===== src/rtl/ofs_fim_eth_arb_pkg.sv =====
// Shared types and helpers for the ETH TX packet arbiter.
// Round-robin selection lives here so other arbiters can reuse it.
package ofs_fim_eth_arb_pkg;

  localparam int ARB_MAX_PORTS  = 8;
  localparam int ETH_PACKET_W   = 64;
  localparam int ETH_TX_TUSER_W = 1;

  typedef enum logic {
    ARB  = 1'b0,
    PASS = 1'b1
  } t_arb_state;

  // First set bit of req at or above ptr, wrapping. Requests above the real port
  // count must be zero, which makes the fixed-width wrap equal to the port-count wrap.
  function automatic logic [2:0] rr_pick(input logic [ARB_MAX_PORTS-1:0] req,
                                         input logic [2:0]               ptr);
    logic [2*ARB_MAX_PORTS-1:0] dbl;
    logic [ARB_MAX_PORTS-1:0]   rot;
    logic [2:0]                 off;
    dbl = {req, req} >> ptr;
    rot = dbl[ARB_MAX_PORTS-1:0];
    off = '0;
    for (int i = ARB_MAX_PORTS - 1; i >= 0; i--) begin
      if (rot[i]) off = 3'(i);
    end
    return ptr + off;
  endfunction

endpackage


===== src/rtl/ofs_fim_axis_skid_buf.sv =====
// Two-entry AXIS skid buffer; output always comes from the head register.
// Full is derived from registered occupancy only, so it never depends on i_rd_ready.
module ofs_fim_axis_skid_buf
  import ofs_fim_eth_arb_pkg::*;
#(
  parameter int WIDTH = 8
) (
  input  logic             clk,
  input  logic             rst_n,
  input  logic             i_wr_valid,
  input  logic [WIDTH-1:0] i_wr_data,
  output logic             o_full,
  output logic             o_rd_valid,
  input  logic             i_rd_ready,
  output logic [WIDTH-1:0] o_rd_data
);

  logic [WIDTH-1:0] r_head, r_skid, w_head_nxt, w_skid_nxt;
  logic [1:0]       r_cnt, w_cnt_nxt;
  logic             w_rd;

  assign w_rd       = (r_cnt != 2'd0) && i_rd_ready;
  assign o_full     = (r_cnt == 2'd2);
  assign o_rd_valid = (r_cnt != 2'd0);
  assign o_rd_data  = r_head;

  always_comb begin
    w_head_nxt = r_head;
    w_skid_nxt = r_skid;
    w_cnt_nxt  = r_cnt;
    case (r_cnt)
      2'd0: begin
        if (i_wr_valid) begin
          w_head_nxt = i_wr_data;
          w_cnt_nxt  = 2'd1;
        end
      end
      2'd1: begin
        if (i_wr_valid && w_rd) begin
          w_head_nxt = i_wr_data;
        end else if (i_wr_valid) begin
          w_skid_nxt = i_wr_data;
          w_cnt_nxt  = 2'd2;
        end else if (w_rd) begin
          w_cnt_nxt  = 2'd0;
        end
      end
      2'd2: begin
        if (w_rd) begin
          w_head_nxt = r_skid;
          w_cnt_nxt  = 2'd1;
        end
      end
      default: w_cnt_nxt = 2'd0;
    endcase
  end

  always_ff @(posedge clk or negedge rst_n) begin
    if (!rst_n) begin
      r_head <= '0;
      r_skid <= '0;
      r_cnt  <= 2'd0;
    end else begin
      r_head <= w_head_nxt;
      r_skid <= w_skid_nxt;
      r_cnt  <= w_cnt_nxt;
    end
  end

endmodule


===== src/rtl/ofs_fim_eth_tx_pkt_arb.sv =====
// Packet-level round-robin arbiter sharing one HSSI TX AXI-Stream channel.
// Grants only between packets; one bubble cycle per packet is spent in ARB.
module ofs_fim_eth_tx_pkt_arb
  import ofs_fim_eth_arb_pkg::*;
#(
  parameter int NUM_PORTS = 4,
  parameter int DATA_W    = ETH_PACKET_W,
  parameter int TUSER_W   = ETH_TX_TUSER_W
) (
  input  logic                            clk,
  input  logic                            rst_n,
  input  logic [NUM_PORTS-1:0]            i_port_en,
  input  logic [NUM_PORTS-1:0]            i_in_tvalid,
  output logic [NUM_PORTS-1:0]            o_in_tready,
  input  logic [NUM_PORTS-1:0]            i_in_tlast,
  input  logic [NUM_PORTS*DATA_W-1:0]     i_in_tdata,
  input  logic [NUM_PORTS*(DATA_W/8)-1:0] i_in_tkeep,
  input  logic [NUM_PORTS*TUSER_W-1:0]    i_in_tuser,
  output logic                            o_out_tvalid,
  input  logic                            i_out_tready,
  output logic                            o_out_tlast,
  output logic [DATA_W-1:0]               o_out_tdata,
  output logic [DATA_W/8-1:0]             o_out_tkeep,
  output logic [TUSER_W-1:0]              o_out_tuser,
  output logic [$clog2(NUM_PORTS)-1:0]    o_grant,
  output logic                            o_busy,
  output logic                            o_pkt_done
);

  localparam int KEEP_W = DATA_W / 8;
  localparam int GW     = $clog2(NUM_PORTS);
  localparam int PW     = DATA_W + KEEP_W + TUSER_W + 1;

  t_arb_state           r_state, w_state_nxt;
  logic [GW-1:0]        r_grant, w_grant_nxt, r_ptr, w_ptr_nxt;
  logic                 r_pkt_done, w_pkt_done_nxt;
  logic [NUM_PORTS-1:0] w_req;
  logic [2:0]           w_pick;
  logic                 w_full, w_wr;
  logic [PW-1:0]        w_wdata, w_rdata;

  assign w_req  = i_in_tvalid & i_port_en;
  assign w_pick = rr_pick(ARB_MAX_PORTS'(w_req), 3'(r_ptr));

  assign w_wdata = {i_in_tlast[r_grant],
                    i_in_tuser[r_grant*TUSER_W +: TUSER_W],
                    i_in_tkeep[r_grant*KEEP_W +: KEEP_W],
                    i_in_tdata[r_grant*DATA_W +: DATA_W]};

  always_comb begin
    w_state_nxt    = r_state;
    w_grant_nxt    = r_grant;
    w_ptr_nxt      = r_ptr;
    w_pkt_done_nxt = 1'b0;
    w_wr           = 1'b0;
    o_in_tready    = '0;
    case (r_state)
      ARB: begin
        if (|w_req) begin
          w_grant_nxt = GW'(w_pick);
          w_state_nxt = PASS;
        end
      end
      PASS: begin
        // port_en is deliberately not consulted here: an open packet always completes
        o_in_tready[r_grant] = !w_full;
        w_wr                 = i_in_tvalid[r_grant] && !w_full;
        if (w_wr && i_in_tlast[r_grant]) begin
          w_pkt_done_nxt = 1'b1;
          w_ptr_nxt      = (r_grant == GW'(NUM_PORTS - 1)) ? '0 : r_grant + 1'b1;
          w_state_nxt    = ARB;
        end
      end
      default: w_state_nxt = ARB;
    endcase
  end

  always_ff @(posedge clk or negedge rst_n) begin
    if (!rst_n) begin
      r_state    <= ARB;
      r_grant    <= '0;
      r_ptr      <= '0;
      r_pkt_done <= 1'b0;
    end else begin
      r_state    <= w_state_nxt;
      r_grant    <= w_grant_nxt;
      r_ptr      <= w_ptr_nxt;
      r_pkt_done <= w_pkt_done_nxt;
    end
  end

  ofs_fim_axis_skid_buf #(
    .WIDTH (PW)
  ) u_skid (
    .clk        (clk),
    .rst_n      (rst_n),
    .i_wr_valid (w_wr),
    .i_wr_data  (w_wdata),
    .o_full     (w_full),
    .o_rd_valid (o_out_tvalid),
    .i_rd_ready (i_out_tready),
    .o_rd_data  (w_rdata)
  );

  assign {o_out_tlast, o_out_tuser, o_out_tkeep, o_out_tdata} = w_rdata;
  assign o_grant    = r_grant;
  assign o_busy     = (r_state == PASS);
  assign o_pkt_done = r_pkt_done;

endmodule


===== config.mk =====
export PLATFORM = ihp-sg13g2
export DESIGN_NAME = ofs_fim_eth_tx_pkt_arb
export DESIGN_NICKNAME = d
export VERILOG_FILES = /design/src/rtl/ofs_fim_eth_arb_pkg.sv /design/src/rtl/ofs_fim_axis_skid_buf.sv /design/src/rtl/ofs_fim_eth_tx_pkt_arb.sv
export SDC_FILE = /design/constraint.sdc
export NUM_CORES = 1
export LEC_CHECK = 0
export BUFFER_PORTS_ARGS = -buffer_cell sg13g2_buf_2
export CORE_ASPECT_RATIO = 2
export CORE_MARGIN = 17
export CORE_UTILIZATION = 44
export DETAILED_ROUTE_END_ITERATION = 16
export HOLD_SLACK_MARGIN = 0.03
export PLACE_DENSITY = 0.72
export SLEW_MARGIN = 40
export SYNTH_ARGS = -nofsm -noshare
export SYNTH_HDL_FRONTEND = slang
export SYNTH_SLANG_ARGS = --single-unit

===== constraint.sdc =====
create_clock -name clk -period 1.7 [get_ports clk]
set_clock_uncertainty 0.2 [all_clocks]
set_input_delay 0.255 -clock clk [delete_from_list [all_inputs] [get_ports clk]]
set_output_delay 0.255 -clock clk [all_outputs]
set_load 0.05 [all_outputs]

==> metrics.txt, run 1 <==
status finished, violations left; failing checks max-fanout violations; first-pass GRT wire length 55380 um; launch point of the worst reg-to-reg path o_grant[1]; IO Port Bufs 389; reg2reg setup slack ~0.11 ns; Fin Hold WS around 0.057 ns; Initial DRC Count 269; worst skew pair latency between 0.3 and 0.4 ns; WL final 37380 um; TritonCTS Buffers 49; YS warnings 1; initial antenna violation count 0; GRT Total Usage ~9.8%; Buf+Inv Stages, Crit Path 4; Rows 70; max_cap viols 0; highest-count cells in the layout ignoring fill and taps buf_2 (419), mux2_1 (222), dfrbpq_1 (152); f_max about 0.60 GHz; worst hold path depth 3; period utilization 97.42%; minimum clock period after layout ~1.7 ns; Worst Path Arrival 1.70 ns; number of synthesized register bits around 160; Die Ht approximately 300 um; WL/cell 34.36 um; CTS tree done; DP Wirelength 30430 um; WP data required about 1.8 ns; H-tree depth 5; crit path capture type flip-flop; source of the worst hold timing path i_in_tkeep[23]; Main synth FF type dfrbpq_1; First-pass DRT Iterations 4; sequential fraction of the synthesis area 48.32%; Via Count around 6.3k; Netlist cell types 28; total I/O pin count ~400; clk buf depth 3; mapped cell area roughly 16000 sq um; DR DRC count 0; delay of the slowest cell on the worst path approximately 0.35 ns; peak supply drop 14750 uV; GPL Wtd Cong 0.6138; Worst slew margin ~89%; area occupied by multi-input gates approximately 7400 sq um; LEAKAGE between 1 and 1.5 uW; CP cell instances dlygate4sd3_1 > buf_2 > mux4_1 > a21oi_1 > a21oi_2 > buf_4 > buf_8 > mux2_1; syn avg cell area roughly 29 sq um; storage element area 7650 sq um; RSZ-0062 raised after global routing true; Fin. Hold Viols 0; Antenna Nets Post-Route 0; clock sink count 156; Pwr per Cell Area 984.2 nW/um^2; Worst Hold Class primary input to flip-flop; DIE AREA around 51000 sq um; Layout area overhead 38.97%; Hold EP u_skid.r_skid[71]; R2R depth 7; CTS root buf buf_8; number of global-route vias before repair approximately 7.2k; Core ar. 35310 sq um; Syn Nets around 860; power consumption around 22000 uW; Taps Inserted 0; Syn Inst Count about 550; fin util between 60% and 70%; commonest non-fill, non-tap cell in the layout buf_2; Vias/cell roughly 5.8; Startpoint Class primary input; clk slew on worst S/H paths approximately 0.030 ns; largest net degree at the start of global routing 17; Initial Utilization 44.79%; NumNets Final between 1k and 1.5k; Worst path slowest cell dlygate4sd3_1; Top delay family on crit path buffers and inverters; Die Wd 168.1 um; kind of critical path primary input to flip-flop; ANT cells 0; max-fanout violation count 1; fraction of layout cells with a size suffix above 1 47.06%; worst-path fanout max 8; worst slew pin tran 0.2830 ns; Final setup viols 0; total gr overflow 0; worst r2r dst u_skid.o_rd_data[3]; Filler Cell Count ~1.7k; final max-slew violation count 0
## tightest hold or removal path: stages
cell and delay [ns]:
buf_2 0.05, mux4_1 0.16, mux2_1 0.10
## Yosys cell counts (all sizes together) (2+ instances only)
cell type,count,share of area [%]
and2,2,0.11
nor2,3,0.14
nor3,3,0.17
nand3,3,0.17
nand2,8,0.37
a22oi,3,0.21
inv,4,0.14
dfrbpq,156,48
a21oi,4,0.26
mux2,222,25
a21o,4,0.32
a221oi,2,0.18
mux4,75,18
nand2b,2,0.11
o21ai,4,0.23
nand3b,3,0.24
buf,48,5.0
## logic make-up (layout without fill, tap and decap cells)
group / after synthesis / after routing / synth area share, %
compound gates: 17 / 17 / 1.204
xor+xnor: 1 / 1 / 0.09178
buf+inv: 52 / 588 / 5.162
flops: 156 / 156 / 48.32
mux: 297 / 297 / 43.54
simple gates: 29 / 29 / 1.686
## worst max path at each step
| stage | start | end | slack, ns | cells past startpoint |
|---|---|---|---|---|
| finish | i_in_tvalid[1] | u_skid.o_rd_data[59] | 0.04 | 8 |
| global route | u_skid.r_cnt[0] | o_in_tready[2] | -0.006 | 6 |
| CTS | u_skid.r_cnt[1] | o_in_tready[2] | 0.005 | 6 |
| detailed placement | i_in_tvalid[0] | u_skid.o_rd_data[57] | 0.04 | 7 |
| global placement | i_in_tvalid[2] | u_skid.o_rd_data[63] | 0.03 | 7 |
| floorplan | o_grant[0] | o_in_tready[3] | -0.02 | 5 |
## repair_timing
item	4_1_cts	5_1_grt
setup endpoints to repair	4	6
hold endpoints to repair	13	2
pin swaps	1	3
setup buffers	4	5
gates resized for setup	21	11
hold buffers	22	3
## through the flow
step           worst slack (ns)   TNS (ns)  std cells  instance area (sq um)
3_3_place_gp            0.03310          0       1002                  19760
4_1_cts                0.004748          0       1081                  21800
2_1_floorplan          -0.01779   -0.01779        552                  15830
3_5_place_dp            0.03827          0       1002                  19760
5_1_grt               -0.006027  -0.009420       1088                  21980
6_report                0.04394          0       1088                  21980
## area by class of cell
cell class,instances,share of cell area (%)
clock buffers,49,6.843
clock inverters,4,0.09906
inverters,4,0.09906
multi-input cells,344,33.60
flip-flops and latches,156,34.80
repair buffers,531,24.56
## state kept, by name, indices dropped and copies added (netlist names)
register	count
o_busy	1
o_pkt_done	1
u_skid.r_cnt	2
u_skid.o_rd_data	74
r_ptr	2
u_skid.r_skid	74
o_grant	2
## power by group
group	switching [uW]	total, uW	internal (uW)
Clock	1220	4010	2790
Sequential	643	8290	7640
Combinational	4190	9340	5150
Total	6050	21600	15600
## metal layers
metal,track usage (%),wire length [um]
Metal2,25.19,20280
Metal3,15.16,16590
Metal5,0,0
Metal4,0.1443,511
(Power assumes the default switching activity.)
==> run 2: changes to the inputs <==
PLACE_DENSITY = not set   (was 0.72)
PLACE_DENSITY_LB_ADDON = 0.05   (was not set)
==> run 2 against run 1 <==
  * The flow still finishes with violations (max-fanout violations)
  * Clock-buffer cell count is the same
  * Worst hold slack lost 0.0027 ns
  * Core utilization shrank 1.3 points
  * Global-route usage grew 0.14 points
  * Non-clock buffer count shrank 21
  * Sequential share of layout area grew 0.71 points
  * Sequential cell count is the same
  * Via count grew 1.9%
  * Cell count shrank 1.9%
  * Maximum frequency grew 2.4%
  * Setup slack gained 0.040 ns
  * Combinational power shrank 3.2%
  * Critical endpoint is now o_in_tready[2]
==> metrics.txt, run 2 (same netlist as run 1, synthesis figures left out) <==
period utilization a little over nine tenths; GRT Total Usage 9.957%; area occupied by multi-input gates approximately 7400 sq um; Via Count between 6k and 7k; storage element area around 7600 sq um; fraction of layout cells with a size suffix above 1 46.30%; first-pass GRT wire length about 56000 um; Core ar. ~35000 sq um; Fin Hold WS 0.05471 ns; Worst Hold Class primary input to flip-flop; WP data required 1.24 ns; Filler Cell Count approximately 1.7k; worst hold path depth 3; clk buf depth 3; ANT cells 0; DIE AREA between 50000 and 60000 sq um; CTS tree done; crit path capture type output pin; number of global-route vias before repair 7537; minimum clock period after layout between 1.5 and 2 ns; IO Port Bufs slightly below 400; sequential power share 38.8%; Fin. Hold Viols 0; Die Wd approximately 170 um; Post CTS Setup Buffer Count 0; final setup TNS 0 ns; worst-path fanout max 8; f_max 0.6186 GHz; NumNets Final between 1k and 1.5k; Startpoint Class flip-flop; Worst Path Arrival about 1.2 ns; First-pass DRT Iterations 4; largest net degree at the start of global routing 17; CTS root buf buf_8; status finished, violations left; clock share of power roughly a fifth; worst slew pin tran 0.3603 ns; max-fanout violation count 1; total gr overflow 0; worst skew pair latency around 0.37 ns; Vias/cell 6.040; highest-count cells in the layout ignoring fill and taps buf_2 (409), mux2_1 (222), dfrbpq_1 (156); clk slew on worst S/H paths 0.02 ns; Placed Cells 1002; internal power roughly 15000 uW; RSZ-0062 raised after global routing true; GPL Wtd Cong 0.6206; combinational fraction of design power a little over two fifths; H-tree depth 5; LEAKAGE 1.060 uW; initial antenna violation count 0; DP Wirelength 31170 um; Worst slew margin approximately 86%; final max-slew violation count 0; Pwr per Cell Area between 900 and 1000 nW/um^2; Layout area overhead 36.06%; Initial DRC Count 282; commonest non-fill, non-tap cell in the layout buf_2; peak supply drop ~11000 uV; Taps Inserted 0; Initial Utilization 44.79%; net switching fraction of the power 28.23%; Antenna Nets Post-Route 0; failing checks max-fanout violations; clock sink count between 150 and 200; total I/O pin count between 300 and 400; WL final ~38000 um; Final setup viols 0; Rows 70; R2R depth 5; TritonCTS Buffers 49; DR DRC count 0; Die Ht ~300 um; WL/cell between 30 and 40 um; fin util approximately 61%; kind of critical path flip-flop to output pin; Sw Pwr between 6000 and 7000 uW; max_cap viols 0; non-filler instance count after layout roughly 1.1k
==> run 2: what timing repair did <==
| action | 4_1_cts | 5_1_grt |
|---|---|---|
| setup endpoints to repair | 4 | 6 |
| resized for setup | 3 | 8 |
| endpoints found under the hold margin | 10 | 0 |
| hold buffers | 12 | 0 |
==> run 2: power by group through the flow <==
stage | combinational, uW | sequential, uW | clock, uW
after floorplan | 5600 | 9610 | 0
after global placement | 8900 | 8280 | 0
after detailed placement | 9040 | 8320 | 0
after CTS | 9090 | 8310 | 4060
after global routing | 9600 | 8440 | 4250
final | 9040 | 8280 | 4020
==> run 2: area by class of cell <==
type	count	share of cell area, %
clock buffer	49	6.990
multi-input combinational	344	34.28
sequential	156	35.51
timing repair buffer	510	23.01
inverter	4	0.1012
clock inverter	4	0.1012
==> run 2: path summary, 6_finish.rpt <==
check / start / to / slack [ns]
worst min register to register: u_skid.o_rd_data[20] / u_skid.o_rd_data[20] / 0.11
worst max register to register: o_grant[0] / u_skid.r_skid[51] / 0.10
worst min-delay path: i_in_tdata[137] / u_skid.r_skid[9] / 0.05
worst max-delay path: u_skid.r_cnt[0] / o_in_tready[2] / 0.08
min in group asynchronous: rst_n / u_skid.o_rd_data[13] / 0.39
max in group asynchronous: rst_n / u_skid.o_rd_data[37] / 0.33
==> run 2: metrics by stage <==
| stage | instance area [sq um] | power (uW) | setup slack [ns] |
|---|---|---|---|
| 3_3_place_gp | 19740 | 17180 | 0.02576 |
| 5_1_grt | 21520 | 22290 | -0.002770 |
| 6_report | 21520 | 21340 | 0.08348 |
| 3_5_place_dp | 19750 | 17360 | 0.002576 |
| 2_1_floorplan | 15830 | 15210 | -0.01779 |
| 4_1_cts | 21480 | 21460 | 0.0003747 |
==> run 2: layer usage <==
metal   part of all wire [%]  track usage, %  wire (um)  vias to the layer above
Metal3                    49           16.80      18290                       71
Metal2                    50           23.63      18990                     2987
Metal4                   1.1          0.1624        412                        2
Metal5                 0.019               0          7                        -
Metal1                     -               -          -                     3385
==> run 2: critical path, stage by stage, from the launching register on <==
cell,delay [ns]
dfrbpq_1,0.20
nand2b_2,0.13
buf_8,0.10
nand3_1,0.12
nor2_1,0.09
buf_2,0.16
==> run 3: changes to the inputs <==
SETUP_SLACK_MARGIN = 0.2   (was not set)
SLEW_MARGIN = 10   (was 40)
==> run 3 against run 2 <==
  * The flow still finishes with violations (max-fanout violations)
  * Clock-buffer cell count rose by 1
  * Worst hold slack lost 0.0010 ns
  * Setup slack improved by 0.084 ns
  * Sequential power is 0.6% higher
  * Critical path depth stayed put
  * Clock power hardly changed
  * Non-clock buffer count up 70
  * Largest cell class unchanged
  * Wire length grew 3.6%
  * Global-route usage about the same
  * Critical endpoint is now o_in_tready[0]
  * Final area rose by 7.9%
==> metrics.txt, run 3 (same netlist as run 1, synthesis figures left out) <==
status finished, violations left; failing checks max-fanout violations; final max-slew violation count 0; TritonCTS Buffers a little under 50; Initial Utilization around 45%; fraction of layout cells with a size suffix above 1 a little under half; Via Count about 6.7k; Worst Path Arrival 1.08 ns; worst slew pin tran roughly 0.26 ns; DR DRC count 0; Top delay family on crit path buffers and inverters; R2R depth 7; final worst slack approximately 0.17 ns; worst r2r dst u_skid.o_rd_data[43]; Final setup viols 0; post-place setup slack around 0.041 ns; period utilization 90.14%; Pwr per Cell Area 968.5 nW/um^2; worst skew pair latency 0.37 ns; WL final 39080 um; WP data required between 1 and 1.5 ns; DP Wirelength around 31000 um; Startpoint Class flip-flop; crit-path most repeated cell buf_8; LEAKAGE ~1.0 uW; Die Wd approximately 170 um; largest net degree at the start of global routing 17; worst hold path depth 3; f_max between 0.6 and 0.7 GHz; Taps Inserted 0; crit path capture type output pin; Worst Hold Class primary input to flip-flop; clk slew on worst S/H paths 0.02 ns; number of global-route vias before repair approximately 7.6k; CTS root buf buf_8; launch point of the worst reg-to-reg path o_grant[0]; GPL Wtd Cong slightly above 0.6; clk buf depth 3; peak supply drop 12570 uV; source of the worst hold timing path i_in_tdata[187]; ANT cells 0; Rows 70; commonest non-fill, non-tap cell in the layout buf_2; total I/O pin count 390; RSZ-0062 raised after global routing true; highest-count cells in the layout ignoring fill and taps buf_2 (412), mux2_1 (222), dfrbpq_1 (151); GRT Total Usage 9.929%; WL/cell about 34 um; initial antenna violation count 0; Initial DRC Count ~260; NumNets Final roughly 1.4k; power consumption between 20000 and 25000 uW; first-pass GRT wire length 56090 um; DIE AREA between 50000 and 60000 sq um; max-fanout violation count 1; IO Port Bufs just under 400; reg2reg setup slack approximately 0.21 ns; Worst slew margin 89.72%; Layout area overhead 46.82%; delay of the slowest cell on the worst path between 0.2 and 0.25 ns; First-pass DRT Iterations 4; Buf+Inv Stages, Crit Path 4; clock sink count about 160; Hold EP u_skid.r_skid[59]; final setup TNS 0 ns; Vias/cell 5.899; CP cell instances buf_8 > buf_2 > buf_8 > nor3_2 > buf_8; max_cap viols 0; H-tree depth 5; minimum clock period after layout 1.532 ns; Fin. Hold Viols 0; fin util roughly 66%; kind of critical path flip-flop to output pin; CTS tree done; Antenna Nets Post-Route 0; Core ar. between 30000 and 40000 sq um; Die Ht around 300 um; Worst path slowest cell dfrbpq_2; total gr overflow 0; worst-path fanout max 3
[run 3: cell count changes in the layout (fill, tap and decap cells not counted), sizes merged]
cell and delta:
dlygate4sd3 +42, buf +29
[run 3: report_power, final]
part	total (uW)	internal, uW	switching, uW
clock network	4010	2800	1200
registers	8330	7650	681
logic	10200	5790	4370
total	22500	16200	6250
[run 3: routing by layer]
metal / wire length (um) / GRT usage, % / vias to the layer above
Metal1: - / - / 3526
Metal3: 18740 / 17.07 / 81
Metal5: 0 / 0 / -
Metal2: 20000 / 23.26 / 3106
Metal4: 336 / 0.04510 / 0
[run 3: layout make-up]
cell class,count,area [sq um]
Clock inverter,4,21.77
Fill cell,1558,12090
Sequential cell,156,7651
Timing Repair Buffer,580,6619
Inverter,4,21.77
Clock buffer,50,1511
Multi-Input combinational cell,344,7395
[run 3: tightest hold or removal path, delay by kind of cell]
kind	cells	cell delay, ns
mux	2	0.26
buf+inv	1	0.05
[run 3: what timing repair did]
item	4_1_cts	5_1_grt
setup endpoints to repair	133	148
hold endpoints to repair	12	14
hold buffers	15	39
pin swaps	5	5
gates resized for setup	80	62
setup buffers	17	12
[run 3: how the worst max path moves through the flow]
stage                              start              endpoint  slack (ns)  depth (start not counted)
after floorplan               o_grant[0]        o_in_tready[1]        0.19                          5
after global placement    i_in_tvalid[2]  u_skid.o_rd_data[41]        0.09                          7
after detailed placement  i_in_tvalid[2]  u_skid.o_rd_data[49]        0.04                          7
after CTS                     o_grant[1]        o_in_tready[3]        0.15                          5
after global routing              o_busy        o_in_tready[3]        0.08                          4
final                         o_grant[1]        o_in_tready[0]        0.17                          5
[run 3: stage by stage]
stage | hold slack [ns] | instances | area (sq um)
finish | 0.05367 | 1138 | 23220
detailed placement | 0.1030 | 1001 | 19500
global route | 0.02700 | 1138 | 23220
floorplan | 0.08013 | 552 | 15860
global placement | 0.1074 | 1000 | 19500
CTS | 0.03009 | 1087 | 21890
